### src/rtl/monkey_game_pkg.sv
`default_nettype none
// ---------------------------------------------------------------------------
// monkey_game_pkg : shared game phase encoding and screen/frame constants
// Revision 1.0
// ---------------------------------------------------------------------------
package monkey_game_pkg;

    localparam int FRAME_RATE = 30;
    localparam int SCREEN_H   = 480;

    typedef enum logic [2:0] {
        PH_IDLE      = 3'd0,
        PH_SPAWN     = 3'd1,
        PH_PLAY      = 3'd2,
        PH_DYING     = 3'd3,
        PH_WIN       = 3'd4,
        PH_GAME_OVER = 3'd5
    } game_phase_t;

    function automatic logic [2:0] lives_dec(input logic [2:0] lives);
        return (lives != 3'd0) ? lives - 3'd1 : 3'd0;
    endfunction

endpackage
`default_nettype wire

### src/rtl/monkey_life_ctrl_frame_timer.sv
`default_nettype none
// ---------------------------------------------------------------------------
// frame_timer : loadable 8-bit frame down-counter with zero/last-tick flags
// Revision 1.0
// ---------------------------------------------------------------------------
module frame_timer (
    input  logic       clk,
    input  logic       resetN,
    input  logic       load,
    input  logic [7:0] load_val,
    input  logic       tick,
    output logic       done,
    output logic       expire
);

    logic [7:0] count_q;
    logic [7:0] count_d;

    always_comb begin
        count_d = count_q;
        if (load) begin
            count_d = load_val;
        end else if (tick && (count_q != 8'd0)) begin
            count_d = count_q - 8'd1;
        end
    end

    always_ff @(posedge clk or negedge resetN) begin
        if (!resetN) begin
            count_q <= 8'd0;
        end else begin
            count_q <= count_d;
        end
    end

    // expire marks the tick that brings the count to zero
    assign done   = (count_q == 8'd0);
    assign expire = tick && (count_q == 8'd1);

endmodule
`default_nettype wire

### src/rtl/monkey_life_ctrl.sv
`default_nettype none
// ---------------------------------------------------------------------------
// monkey_life_ctrl : monkey game-phase controller (spawn, play, death, win)
// Revision 1.0
// ---------------------------------------------------------------------------
module monkey_life_ctrl
    import monkey_game_pkg::*;
#(
    parameter int INIT_LIVES    = 3,
    parameter int SPAWN_FRAMES  = FRAME_RATE / 2,
    parameter int DEATH_FRAMES  = (FRAME_RATE * 3) / 2,
    parameter int INVULN_FRAMES = FRAME_RATE * 3,
    parameter int BLINK_SHIFT   = 2,
    parameter int FLOOR_Y       = SCREEN_H - 20
) (
    input  logic        clk,
    input  logic        resetN,
    input  logic        startOfFrame,
    input  logic        startGame,
    input  logic        enemyHit,
    input  logic        goalHit,
    input  logic [10:0] topLeftY,
    output logic        moveEnable,
    output logic        respawnN,
    output logic [2:0]  livesLeft,
    output logic        invulnerable,
    output logic        monkeyVisible,
    output logic        gameOver,
    output logic        levelWin,
    output logic [2:0]  phase
);

    localparam logic signed [10:0] FLOOR_Y_S    = 11'(FLOOR_Y);
    localparam logic [2:0]         INIT_LIVES_L = 3'(INIT_LIVES);

    game_phase_t state_q, state_d;
    logic [2:0]  lives_q, lives_d;
    logic [7:0]  frame_cnt_q, frame_cnt_d;
    logic        respawn_n_q, respawn_n_d;
    logic        move_enable_q, move_enable_d;
    logic        invulnerable_q, invulnerable_d;
    logic        visible_q, visible_d;
    logic        game_over_q, game_over_d;
    logic        level_win_q, level_win_d;

    logic        ph_load;
    logic [7:0]  ph_load_val;
    logic        ph_done;
    logic        ph_expire;
    logic        inv_done;
    logic        inv_expire;
    logic        phase_end;
    logic        fell;

    frame_timer u_phase_timer (
        .clk      (clk),
        .resetN   (resetN),
        .load     (ph_load),
        .load_val (ph_load_val),
        .tick     (startOfFrame),
        .done     (ph_done),
        .expire   (ph_expire)
    );

    // Held at full value outside PLAY so the window starts on PLAY entry
    frame_timer u_invuln_timer (
        .clk      (clk),
        .resetN   (resetN),
        .load     (state_q != PH_PLAY),
        .load_val (8'(INVULN_FRAMES)),
        .tick     (startOfFrame),
        .done     (inv_done),
        .expire   (inv_expire)
    );

    assign phase_end   = ph_expire || (startOfFrame && ph_done);
    assign fell        = $signed(topLeftY) > FLOOR_Y_S;
    assign ph_load     = (state_d != state_q) &&
                         ((state_d == PH_SPAWN) || (state_d == PH_DYING));
    assign ph_load_val = (state_d == PH_SPAWN) ? 8'(SPAWN_FRAMES) : 8'(DEATH_FRAMES);

    always_comb begin
        state_d     = state_q;
        lives_d     = lives_q;
        frame_cnt_d = frame_cnt_q;
        respawn_n_d = 1'b1;
        case (state_q)
            PH_IDLE, PH_WIN, PH_GAME_OVER: begin
                if (startGame) begin
                    state_d     = PH_SPAWN;
                    lives_d     = INIT_LIVES_L;
                    frame_cnt_d = 8'd0;
                    respawn_n_d = 1'b0;
                end
            end
            PH_SPAWN: begin
                if (startOfFrame) begin
                    if (phase_end) begin
                        state_d     = PH_PLAY;
                        frame_cnt_d = 8'd0;
                    end else begin
                        frame_cnt_d = frame_cnt_q + 8'd1;
                    end
                end
            end
            PH_PLAY: begin
                if (startOfFrame) begin
                    frame_cnt_d = frame_cnt_q + 8'd1;
                end
                if (goalHit) begin
                    state_d = PH_WIN;
                end else if (fell || (enemyHit && inv_done)) begin
                    state_d     = PH_DYING;
                    lives_d     = lives_dec(lives_q);
                    frame_cnt_d = 8'd0;
                end
            end
            PH_DYING: begin
                if (startOfFrame) begin
                    if (phase_end) begin
                        frame_cnt_d = 8'd0;
                        if (lives_q == 3'd0) begin
                            state_d = PH_GAME_OVER;
                        end else begin
                            state_d     = PH_SPAWN;
                            respawn_n_d = 1'b0;
                        end
                    end else begin
                        frame_cnt_d = frame_cnt_q + 8'd1;
                    end
                end
            end
            default: begin
                state_d = PH_IDLE;
            end
        endcase
    end

    // Outputs are decoded from next-state values so they line up with phase
    always_comb begin
        move_enable_d  = (state_d == PH_PLAY);
        invulnerable_d = (state_d == PH_PLAY) && !(inv_done || inv_expire);
        game_over_d    = (state_d == PH_GAME_OVER);
        level_win_d    = (state_d == PH_WIN);
        case (state_d)
            PH_IDLE, PH_GAME_OVER: visible_d = 1'b0;
            PH_PLAY:               visible_d = invulnerable_d ? frame_cnt_d[BLINK_SHIFT] : 1'b1;
            default:               visible_d = 1'b1;
        endcase
    end

    always_ff @(posedge clk or negedge resetN) begin
        if (!resetN) begin
            state_q        <= PH_IDLE;
            lives_q        <= 3'd0;
            frame_cnt_q    <= 8'd0;
            respawn_n_q    <= 1'b1;
            move_enable_q  <= 1'b0;
            invulnerable_q <= 1'b0;
            visible_q      <= 1'b0;
            game_over_q    <= 1'b0;
            level_win_q    <= 1'b0;
        end else begin
            state_q        <= state_d;
            lives_q        <= lives_d;
            frame_cnt_q    <= frame_cnt_d;
            respawn_n_q    <= respawn_n_d;
            move_enable_q  <= move_enable_d;
            invulnerable_q <= invulnerable_d;
            visible_q      <= visible_d;
            game_over_q    <= game_over_d;
            level_win_q    <= level_win_d;
        end
    end

    assign moveEnable    = move_enable_q;
    assign respawnN      = respawn_n_q;
    assign livesLeft     = lives_q;
    assign invulnerable  = invulnerable_q;
    assign monkeyVisible = visible_q;
    assign gameOver      = game_over_q;
    assign levelWin      = level_win_q;
    assign phase         = state_q;

endmodule
`default_nettype wire

### config.mk
export PLATFORM = ihp-sg13g2
export DESIGN_NAME = monkey_life_ctrl
export DESIGN_NICKNAME = d
export VERILOG_FILES = /design/src/rtl/monkey_game_pkg.sv /design/src/rtl/monkey_life_ctrl_frame_timer.sv /design/src/rtl/monkey_life_ctrl.sv
export SDC_FILE = /design/constraint.sdc
export NUM_CORES = 1
export LEC_CHECK = 0
export BUFFER_PORTS_ARGS = -buffer_cell sg13g2_buf_2
export CORE_UTILIZATION = 55
export CTS_BUF_LIST = sg13g2_buf_16
export CTS_CLUSTER_DIAMETER = 100
export CTS_CLUSTER_SIZE = 8
export DETAILED_ROUTE_END_ITERATION = 6
export PLACE_DENSITY = 0.84
export SLEW_MARGIN = 25
export SYNTH_ARGS = -nofsm -noshare
export SYNTH_HDL_FRONTEND = slang
export SYNTH_SLANG_ARGS = --single-unit
### constraint.sdc
create_clock -name clk -period 2.4 [get_ports clk]
set_clock_uncertainty 0.1 [all_clocks]
set_input_delay 0.48 -clock clk [delete_from_list [all_inputs] [get_ports clk]]
set_output_delay 0.48 -clock clk [all_outputs]
set_load 0.005 [all_outputs]
==> results of run 1 <==
## area by class of cell
type                            count  area share [%]
Multi-Input combinational cell    142            37.9
Inverter                            9            1.38
Clock buffer                        9            11.1
Clock inverter                      1           0.147
Timing Repair Buffer               36            8.45
Sequential cell                    31            41.1
## path summary, 6_finish.rpt
check	end	slack, ps	cells after the start
worst max-delay path	monkeyVisible	880	8
worst min-delay path	u_invuln_timer.count_q[7]	200	2
worst max register to register	monkeyVisible	880	8
worst min register to register	u_invuln_timer.count_q[7]	200	2
max in group asynchronous	u_invuln_timer.count_q[7]	1230	3
min in group asynchronous	livesLeft[0]	460	1
## per-stage QoR
| stage | setup slack [ps] | util [%] | cells | hold slack (ps) |
|---|---|---|---|---|
| after floorplan | 939 | - | 184 | 172 |
| after global placement | 762 | 62.6 | 218 | 188 |
| after detailed placement | 747 | 62.6 | 218 | 202 |
| after CTS | 892 | 70.5 | 228 | 208 |
| after global routing | 784 | 70.5 | 228 | 235 |
| final | 876 | 70.5 | 228 | 204 |
## cells in the mapped netlist (4+ instances only)
library cell	n	area share (%)
dfrbpq_1	31	51
nand2_1	20	4.9
o21ai_1	19	5.8
nor2_1	13	3.2
a21oi_1	11	3.3
nand2b_1	11	3.3
and2_1	10	3.0
inv_1	8	1.5
nand3_1	8	2.4
a22oi_1	6	2.2
nor3_1	6	1.8
a21o_1	4	1.7
or2_1	4	1.2
xor2_1	4	1.9
## tightest hold or removal path, cell delays in order (launching register included)
cell	delay, ps
dfrbpq_1	180
inv_1	50
nor3_1	40
## sequential cells by signal, indices dropped and copies added (netlist names)
signal / count
frame_cnt_q: 3
livesLeft: 3
levelWin: 1
respawnN: 1
u_invuln_timer.count_q: 8
gameOver: 1
invulnerable: 1
monkeyVisible: 1
phase: 3
moveEnable: 1
u_phase_timer.count_q: 8
## cell families (layout without fill, tap and decap cells)
logic type,after synthesis,after routing,synth area share [%]
AOI/OAI and AO/OA,41,41,13.5
xor gates and xnor gates,7,7,3.41
buffers and inverters,11,55,2.19
DFF,31,31,50.9
muxes,2,2,1.22
and+or+nand+nor,92,92,28.8
## routing by layer
metal,routed length (um),up-vias,global-route usage [%]
Metal2,3070,624,17.5
Metal5,0,-,0
Metal4,69,0,0
Metal3,2160,21,10.4
Metal1,-,752,-
## power by group through the flow
stage	registers [uW]	logic, uW	clock network, uW
final	933	314	723
after global routing	945	350	757
after CTS	930	314	732
after detailed placement	935	308	0
after global placement	933	301	0
after floorplan	919	211	0
==> flow_metrics.env, run 1 <==
export IMPL_tightest_slew_ps=391
export IMPL_core_region_area_sq_mm=0.00524
export IMPL_ir_drop_uv=2770
export IMPL_grt_pass1_vias=1454
export IMPL_dieArea_sq_mm=0.0118
export IMPL_setup_viol=0
export IMPL_setup_tns_final_ps=0
export IMPL_critPathSlowestCell="nand4_1"
export IMPL_wire_per_inst_um=23.3
export IMPL_rsz0062_at_grt="no"
export IMPL_p_total_uw=1970
export IMPL_syn_inst=184
export IMPL_syn_area_sq_mm=0.00298
export IMPL_max_slew_margin_rel_pct=84.4
export IMPL_die_x_um=109
export IMPL_cts_setup_buffers=0
export IMPL_gp_congestion=0.494
export IMPL_ys_flop_type="dfrbpq_1"
export IMPL_power_density_mw_per_mm2=533
export IMPL_grt_total_usage_pct=6.72
export IMPL_endpoint_kind="register"
export IMPL_hold_viol=0
export IMPL_cts_hold_buf=0
export IMPL_first_pass_iters=4
export IMPL_period_needed_ps=1520
export IMPL_drc=0
export IMPL_critPathRequiredTime_ps=2340
export IMPL_switching_share_pct=21.1
export IMPL_grt_max_degree=9
export IMPL_synth_fp_nets=201
export IMPL_drive_gt1_share_pct=19.3
export IMPL_drt_iter0_markers=56
export IMPL_hpwlAfterDp_um=4000
export IMPL_die_h_um=109
export IMPL_multi_input_area_sq_mm=0.00140
export IMPL_synth_seq_area_share_pct=50.9
export IMPL_clockBufferDepth=2
export IMPL_place_area_sq_mm=0.00328
export IMPL_fillers=238
export IMPL_n_antenna_cell=0
export IMPL_yosysWarnings=1
export IMPL_cp_top_family="simple AND/OR/NAND/NOR gates"
export IMPL_p_int_uw=1550
export IMPL_clkSlewWorstSetupHoldPaths_ps=20
export IMPL_io_pins=29
export IMPL_cp_buffers_inverters=2
export IMPL_cts_tree="built"
export IMPL_vias_per_cell=6.13
export IMPL_synth_seq_cells=31
export IMPL_hp_class="register to register"
export IMPL_hold_path_startpoint="u_invuln_timer.count_q[7]"
export IMPL_worstPathCellList="buf_1 > nor2b_1 > nand4_1 > nand2b_1 > a22oi_1 > inv_2 > mux2_1 > a21o_1"
export IMPL_syn_avg_cell_area_sq_um=16.2
export IMPL_area_delta_synth_final_pct=23.8
export IMPL_critPathMaxStageDelay_ps=220
export IMPL_switchingPower_uw=416
export IMPL_pwr_share_seq_pct=47.3
export IMPL_vias=1397
export IMPL_cts_sinks=31
export IMPL_cp_start_kind="register"
export IMPL_layout_commonest_cell="dfrbpq_1"
export IMPL_grt_pass1_wl_um=8680
export IMPL_path_max_fanout=8
export IMPL_seq_area_sq_mm=0.00152
export IMPL_crit_path_start="phase[0]"
export IMPL_p_leak_uw=0.125
export IMPL_ys_types=30
export IMPL_overflow=0
export IMPL_htree_levels=3
export IMPL_taps=0
export IMPL_finalNetCount=246
export IMPL_final_antenna_net_count=0
export IMPL_status="complete, no violations"
export IMPL_routed_wl_um=5310
export IMPL_cts_buffers=9
export IMPL_clk_latency_ps=160
export IMPL_period_share_pct=63.5
export IMPL_cap_violations=0
export IMPL_critical_path_class="register to register"
export IMPL_antenna_found_initial=0
export IMPL_power_frac_comb_pct=16.0
export IMPL_layout_common_cells="31 x dfrbpq_1, 28 x buf_2, 20 x nand2_1, 19 x o21ai_1, 13 x nor2_1"
export IMPL_cts_root_buf="buf_16"
export IMPL_finalMaxSlewViolations=0
export IMPL_clockPowerShare_pct=36.7
export IMPL_arrival_ps=1460
export IMPL_row_count=19
export IMPL_postLayoutCellArea_sq_mm=0.00369
export IMPL_cts_resized_gates=0
export IMPL_drv_fanout=0
export IMPL_numPortBuffers=28
export IMPL_start_util_pct=56.9
export IMPL_r2r_start="phase[0]"
export IMPL_max_freq_mhz=656
Power figures use the tool's default switching activity.
==> run 2: changes to the inputs <==
Settings changed: ABC_AREA from default to 1, CORE_ASPECT_RATIO from default to 0.7, CORE_UTILIZATION 55 to 51, PLACE_DENSITY 0.84 to 0.81.
Clock period 2.4 ns to 1.25 ns, I/O delays scaled along.
==> flow_metrics.env, run 2 <==
export IMPL_synth_top_cell_area_share_pct=48.5
export IMPL_violations="setup timing"
export IMPL_status="finished, violations left"
export IMPL_yosys_area_top_type="dfrbpq_1"
export IMPL_yosysWarnings=1
export IMPL_endpoint_kind="register"
export IMPL_r2r_slack_ps=-90
export IMPL_place_area_sq_mm=0.00377
export IMPL_syn_inst=217
export IMPL_yosys_top_cells_count="37 x nand2_1, 31 x dfrbpq_1, 30 x inv_1"
export IMPL_cap_violations=0
export IMPL_dieArea_sq_mm=0.0129
export IMPL_vias=1791
export IMPL_ys_flop_type="dfrbpq_1"
export IMPL_n_antenna_cell=0
export IMPL_cp_start_kind="register"
export IMPL_setup_viol=13
export IMPL_max_slew_margin_rel_pct=90.8
export IMPL_power_density_mw_per_mm2=939
export IMPL_taps=0
export IMPL_layout_commonest_cell="buf_1"
export IMPL_drc=0
export IMPL_finalNetCount=342
export IMPL_arrival_ps=1280
export IMPL_row_count=16
export IMPL_synth_fp_nets=234
export IMPL_grt_pass1_vias=1861
export IMPL_cts_tree="built"
export IMPL_tightest_slew_ps=230
export IMPL_die_h_um=101
export IMPL_routed_wl_um=6660
export IMPL_cts_sinks=31
export IMPL_drv_fanout=0
export IMPL_final_antenna_net_count=0
export IMPL_hp_class="register to register"
export IMPL_critPathRequiredTime_ps=1190
export IMPL_top_regs="u_invuln_timer.count_q (8), u_phase_timer.count_q (8)"
export IMPL_area_delta_synth_final_pct=41.9
export IMPL_path_max_fanout=8
export IMPL_postLayoutCellArea_sq_mm=0.00444
export IMPL_synth_seq_cells=31
export IMPL_clk_latency_ps=160
export IMPL_hpwlAfterDp_um=4730
export IMPL_hold_viol=0
export IMPL_synth_seq_area_share_pct=48.5
export IMPL_finish_utilization_pct=78.8
export IMPL_syn_avg_cell_area_sq_um=14.4
export IMPL_vias_per_cell=5.43
export IMPL_rsz0062_at_grt="yes"
export IMPL_placed_cells=297
export IMPL_io_pins=29
export IMPL_die_x_um=129
export IMPL_p_leak_uw=0.112
export IMPL_gp_congestion=0.487
export IMPL_min_delay_path_depth=2
export IMPL_ir_drop_uv=7750
export IMPL_grt_pass1_wl_um=10700
export IMPL_grt_total_usage_pct=7.75
export IMPL_core_region_area_sq_mm=0.00563
export IMPL_drt_iter0_markers=99
export IMPL_start_util_pct=55.6
export IMPL_first_pass_iters=4
export IMPL_numPortBuffers=28
export IMPL_instances_no_fill=330
export IMPL_worstPathCellList="inv_4 > nand4_1 > buf_2 > o21ai_1 > nand3_1 > nand2_2 > nand3_1 > buf_4 > nand2_2 > nand2_1 > nand2_1 > inv_1"
export IMPL_wire_per_inst_um=20.2
export IMPL_syn_area_sq_mm=0.00313
export IMPL_ys_types=26
export IMPL_synthTopCellsByArea="dfrbpq_1 49%, nand2_1 8.6%, inv_1 5.2%"
export IMPL_cts_root_buf="buf_16"
export IMPL_grt_max_degree=9
export IMPL_period_share_pct=107
export IMPL_cts_buffers=9
export IMPL_period_needed_ps=1340
export IMPL_finalMaxSlewViolations=0
export IMPL_setup_ws_ps=-85.7
export IMPL_r2r_cells=12
export IMPL_max_freq_mhz=749
export IMPL_pre_cts_ws_ps=-187
export IMPL_overflow=0
export IMPL_clkSlewWorstSetupHoldPaths_ps=20
export IMPL_critPathSlowestCell="dfrbpq_2"
export IMPL_drive_gt1_share_pct=28.8
export IMPL_antenna_found_initial=0
export IMPL_layout_common_cells="64 x buf_1, 36 x inv_1, 32 x nand2_1, 32 x buf_2, 25 x dfrbpq_1"
export IMPL_clockBufferDepth=2
export IMPL_synth_most_common_cell="nand2_1"
export IMPL_critPathMaxStageDelay_ps=190
export IMPL_htree_levels=3
export IMPL_critical_path_class="register to register"
export IMPL_p_total_uw=4170
run 2: layout make-up:
class	instances	area, sq um
clock buffers	9	408
multi-input cells	147	1420
flip-flops and latches	31	1530
clock inverters	7	38.1
repair buffers	98	793
fillers	229	1190
inverters	38	249
run 2: kinds of logic after synthesis:
group	share of synthesized area, %
buffers and inverters	8.35
xor gates and xnor gates	2.78
and+or+nand+nor	30.1
AOI/OAI and AO/OA	10.2
DFF	48.5
run 2: layer usage:
metal,vias up,GRT usage (%),share of wire [%],wire (um)
Metal1,945,-,-,-
Metal2,788,20.1,54,3600
Metal3,58,12.0,42,2810
Metal4,0,0,3.8,250
Metal5,-,0,0,0
run 2: worst paths after layout:
| kind | start | to |
|---|---|---|
| max | u_phase_timer.count_q[6] | u_phase_timer.count_q[1] |
| min in group asynchronous | resetN | u_phase_timer.count_q[3] |
| max reg2reg | u_phase_timer.count_q[6] | u_phase_timer.count_q[1] |
| min | u_phase_timer.count_q[7] | u_phase_timer.count_q[7] |
| min reg2reg | u_phase_timer.count_q[7] | u_phase_timer.count_q[7] |
| max in group asynchronous | resetN | u_invuln_timer.count_q[4] |
run 2: critical path: cells and delay by family, from the launching register on:
family | cells | cell delay, ps
flip-flops | 1 | 190
AND/OR/NAND/NOR | 7 | 510
buffers and inverters | 4 | 290
AO/OA/AOI/OAI | 1 | 120
run 2: per-stage QoR:
step | hold WS (ps) | setup TNS (ps)
finish | 197 | -531
global route | 206 | -2640
CTS | 192 | -464
detailed placement | 181 | -2080
global placement | 163 | -1120
floorplan | 154 | 0
run 2: report_power, final:
group	switching (uW)	internal, uW
combinational	539	442
sequential	97.2	1640
clock	389	1060
run 2: timing repair:
item | 4_1_cts | 5_1_grt
setup buffers | 20 | 6
hold buffers | 0 | 0
endpoints found under the setup margin | 16 | 23
gates resized for setup | 8 | 19
pin swaps | 11 | 15
==> run 3: changes to the inputs <==
Settings changed: SKIP_LAST_GASP from default to 1.
==> flow_metrics.env, run 3 (synthesis results as in run 2) <==
export IMPL_r2r_start="u_phase_timer.count_q[5]"
export IMPL_endpoint_kind="register"
export IMPL_cts_tree="built"
export IMPL_die_h_um=101
export IMPL_drive_gt1_share_pct=28.2
export IMPL_layout_common_cells="64 x buf_1, 37 x inv_1, 32 x nand2_1, 32 x buf_2, 26 x dfrbpq_1"
export IMPL_setup_viol=14
export IMPL_switching_share_pct=24.6
export IMPL_power_frac_comb_pct=23.5
export IMPL_cts_root_buf="buf_16"
export IMPL_r2r_end="u_phase_timer.count_q[1]"
export IMPL_ir_drop_uv=7700
export IMPL_numPortBuffers=28
export IMPL_start_util_pct=55.6
export IMPL_critPathRequiredTime_ps=1200
export IMPL_top_regs="u_invuln_timer.count_q (8), u_phase_timer.count_q (8)"
export IMPL_switchingPower_uw=1020
export IMPL_die_x_um=129
export IMPL_p_leak_uw=0.112
export IMPL_htree_levels=3
export IMPL_cts_hold_buf=0
export IMPL_finalNetCount=342
export IMPL_area_delta_synth_final_pct=41.4
export IMPL_arrival_ps=1280
export IMPL_max_slew_margin_rel_pct=90.7
export IMPL_first_pass_iters=4
export IMPL_path_max_fanout=8
export IMPL_pwr_share_seq_pct=41.7
export IMPL_r2r_slack_ps=-80
export IMPL_wire_per_inst_um=19.8
export IMPL_critical_path_class="register to register"
export IMPL_grt_pass1_wl_um=10800
export IMPL_row_count=16
export IMPL_clkSlewWorstSetupHoldPaths_ps=20
export IMPL_dieArea_sq_mm=0.0129
export IMPL_p_total_uw=4170
export IMPL_power_density_mw_per_mm2=941
export IMPL_place_area_sq_mm=0.00377
export IMPL_core_region_area_sq_mm=0.00563
export IMPL_routed_wl_um=6530
export IMPL_min_delay_path_depth=2
export IMPL_postLayoutCellArea_sq_mm=0.00443
export IMPL_cts_buffers=9
export IMPL_drc=0
export IMPL_hold_viol=0
export IMPL_antenna_found_initial=0
export IMPL_drv_fanout=0
export IMPL_setup_ws_ps=-82.4
export IMPL_n_antenna_cell=0
export IMPL_vias_per_cell=5.37
export IMPL_r2r_cells=12
export IMPL_tightest_slew_ps=233
export IMPL_vias=1771
export IMPL_cts_sinks=31
export IMPL_rsz0062_at_grt="yes"
export IMPL_violations="setup timing"
export IMPL_period_needed_ps=1330
export IMPL_clockBufferDepth=2
export IMPL_layout_commonest_cell="buf_1"
export IMPL_drt_iter0_markers=114
export IMPL_grt_pass1_vias=1874
export IMPL_cap_violations=0
export IMPL_finalMaxSlewViolations=0
export IMPL_gp_congestion=0.487
export IMPL_hp_class="register to register"
export IMPL_clk_latency_ps=160
export IMPL_status="finished, violations left"
export IMPL_holdPathEnd="u_invuln_timer.count_q[5]"
export IMPL_overflow=0
export IMPL_taps=0
export IMPL_max_freq_mhz=751
export IMPL_hold_path_startpoint="u_invuln_timer.count_q[5]"
export IMPL_cp_start_kind="register"
export IMPL_p_int_uw=3140
export IMPL_whs_ps=188
export IMPL_io_pins=29
export IMPL_final_antenna_net_count=0
export IMPL_period_share_pct=107
export IMPL_clockPowerShare_pct=34.7
export IMPL_grt_max_degree=9
export IMPL_grt_total_usage_pct=7.77
export IMPL_hpwlAfterDp_um=4730
[run 3: changes by cell type in the layout (fill, tap and decap cells not counted)]
| cell | change |
|---|---|
| inv_2 | -1 |
| buf_8 | -1 |
| dfrbpq_2 | -1 |
| buf_4 | +1 |
| inv_1 | +1 |
| dfrbpq_1 | +1 |
[run 3: metal layers]
metal / global-route usage (%) / vias up / routed length (um) / share of wire [%]
Metal1: - / 941 / - / -
Metal2: 20.2 / 781 / 3520 / 54
Metal3: 12.0 / 47 / 2790 / 43
Metal4: 0 / 2 / 198 / 3.0
Metal5: 0 / - / 11 / 0.17
[run 3: what timing repair did]
item,CTS,global route
setup buffers,20,6
setup endpoints to repair,16,23
gates resized for setup,6,18
pin swaps,11,12
[run 3: stage by stage]
stage	std cells	TNS, ps	utilization [%]	setup WS, ps
3_3_place_gp	297	-1120	66.9	-177
3_5_place_dp	297	-2080	66.9	-187
4_1_cts	333	-509	77.6	-61.7
2_1_floorplan	217	0	-	0.339
6_report	330	-556	78.6	-82.4
5_1_grt	330	-2290	78.6	-176
[run 3: power groups by stage]
stage	Combinational [uW]	Sequential, uW	Clock (uW)
finish	981	1740	1450
global route	1090	1760	1510
CTS	926	1740	1460
detailed placement	875	1740	0
global placement	845	1730	0
floorplan	521	1750	0
[run 3: layout make-up]
| cell class | instances | area [sq um] |
|---|---|---|
| inverter | 38 | 247 |
| multi-input combinational | 147 | 1420 |
| sequential | 31 | 1530 |
| fill | 226 | 1200 |
| clock buffer | 9 | 408 |
| timing repair buffer | 98 | 784 |
| clock inverter | 7 | 38.1 |
[run 3: how the worst max path moves through the flow]
stage | from | endpoint | slack (ps) | cells after the start
floorplan | phase[2] | u_phase_timer.count_q[1] | 0.3 | 14
global placement | startOfFrame | u_phase_timer.count_q[1] | -180 | 10
detailed placement | startOfFrame | u_phase_timer.count_q[1] | -190 | 10
CTS | u_phase_timer.count_q[4] | u_phase_timer.count_q[1] | -60 | 12
global route | u_phase_timer.count_q[5] | u_phase_timer.count_q[5] | -180 | 11
finish | u_phase_timer.count_q[5] | u_phase_timer.count_q[1] | -80 | 12
[run 3: worst max-delay path, cell delays in order (launching register included)]
cell,delay (ps)
dfrbpq_2,190
inv_4,30
nand4_1,110
buf_2,110
o21ai_1,130
nand3_1,130
nand2_2,60
nand3_1,100
buf_4,120
nand2_2,30
nand2_1,50
nand2_1,40
inv_1,30
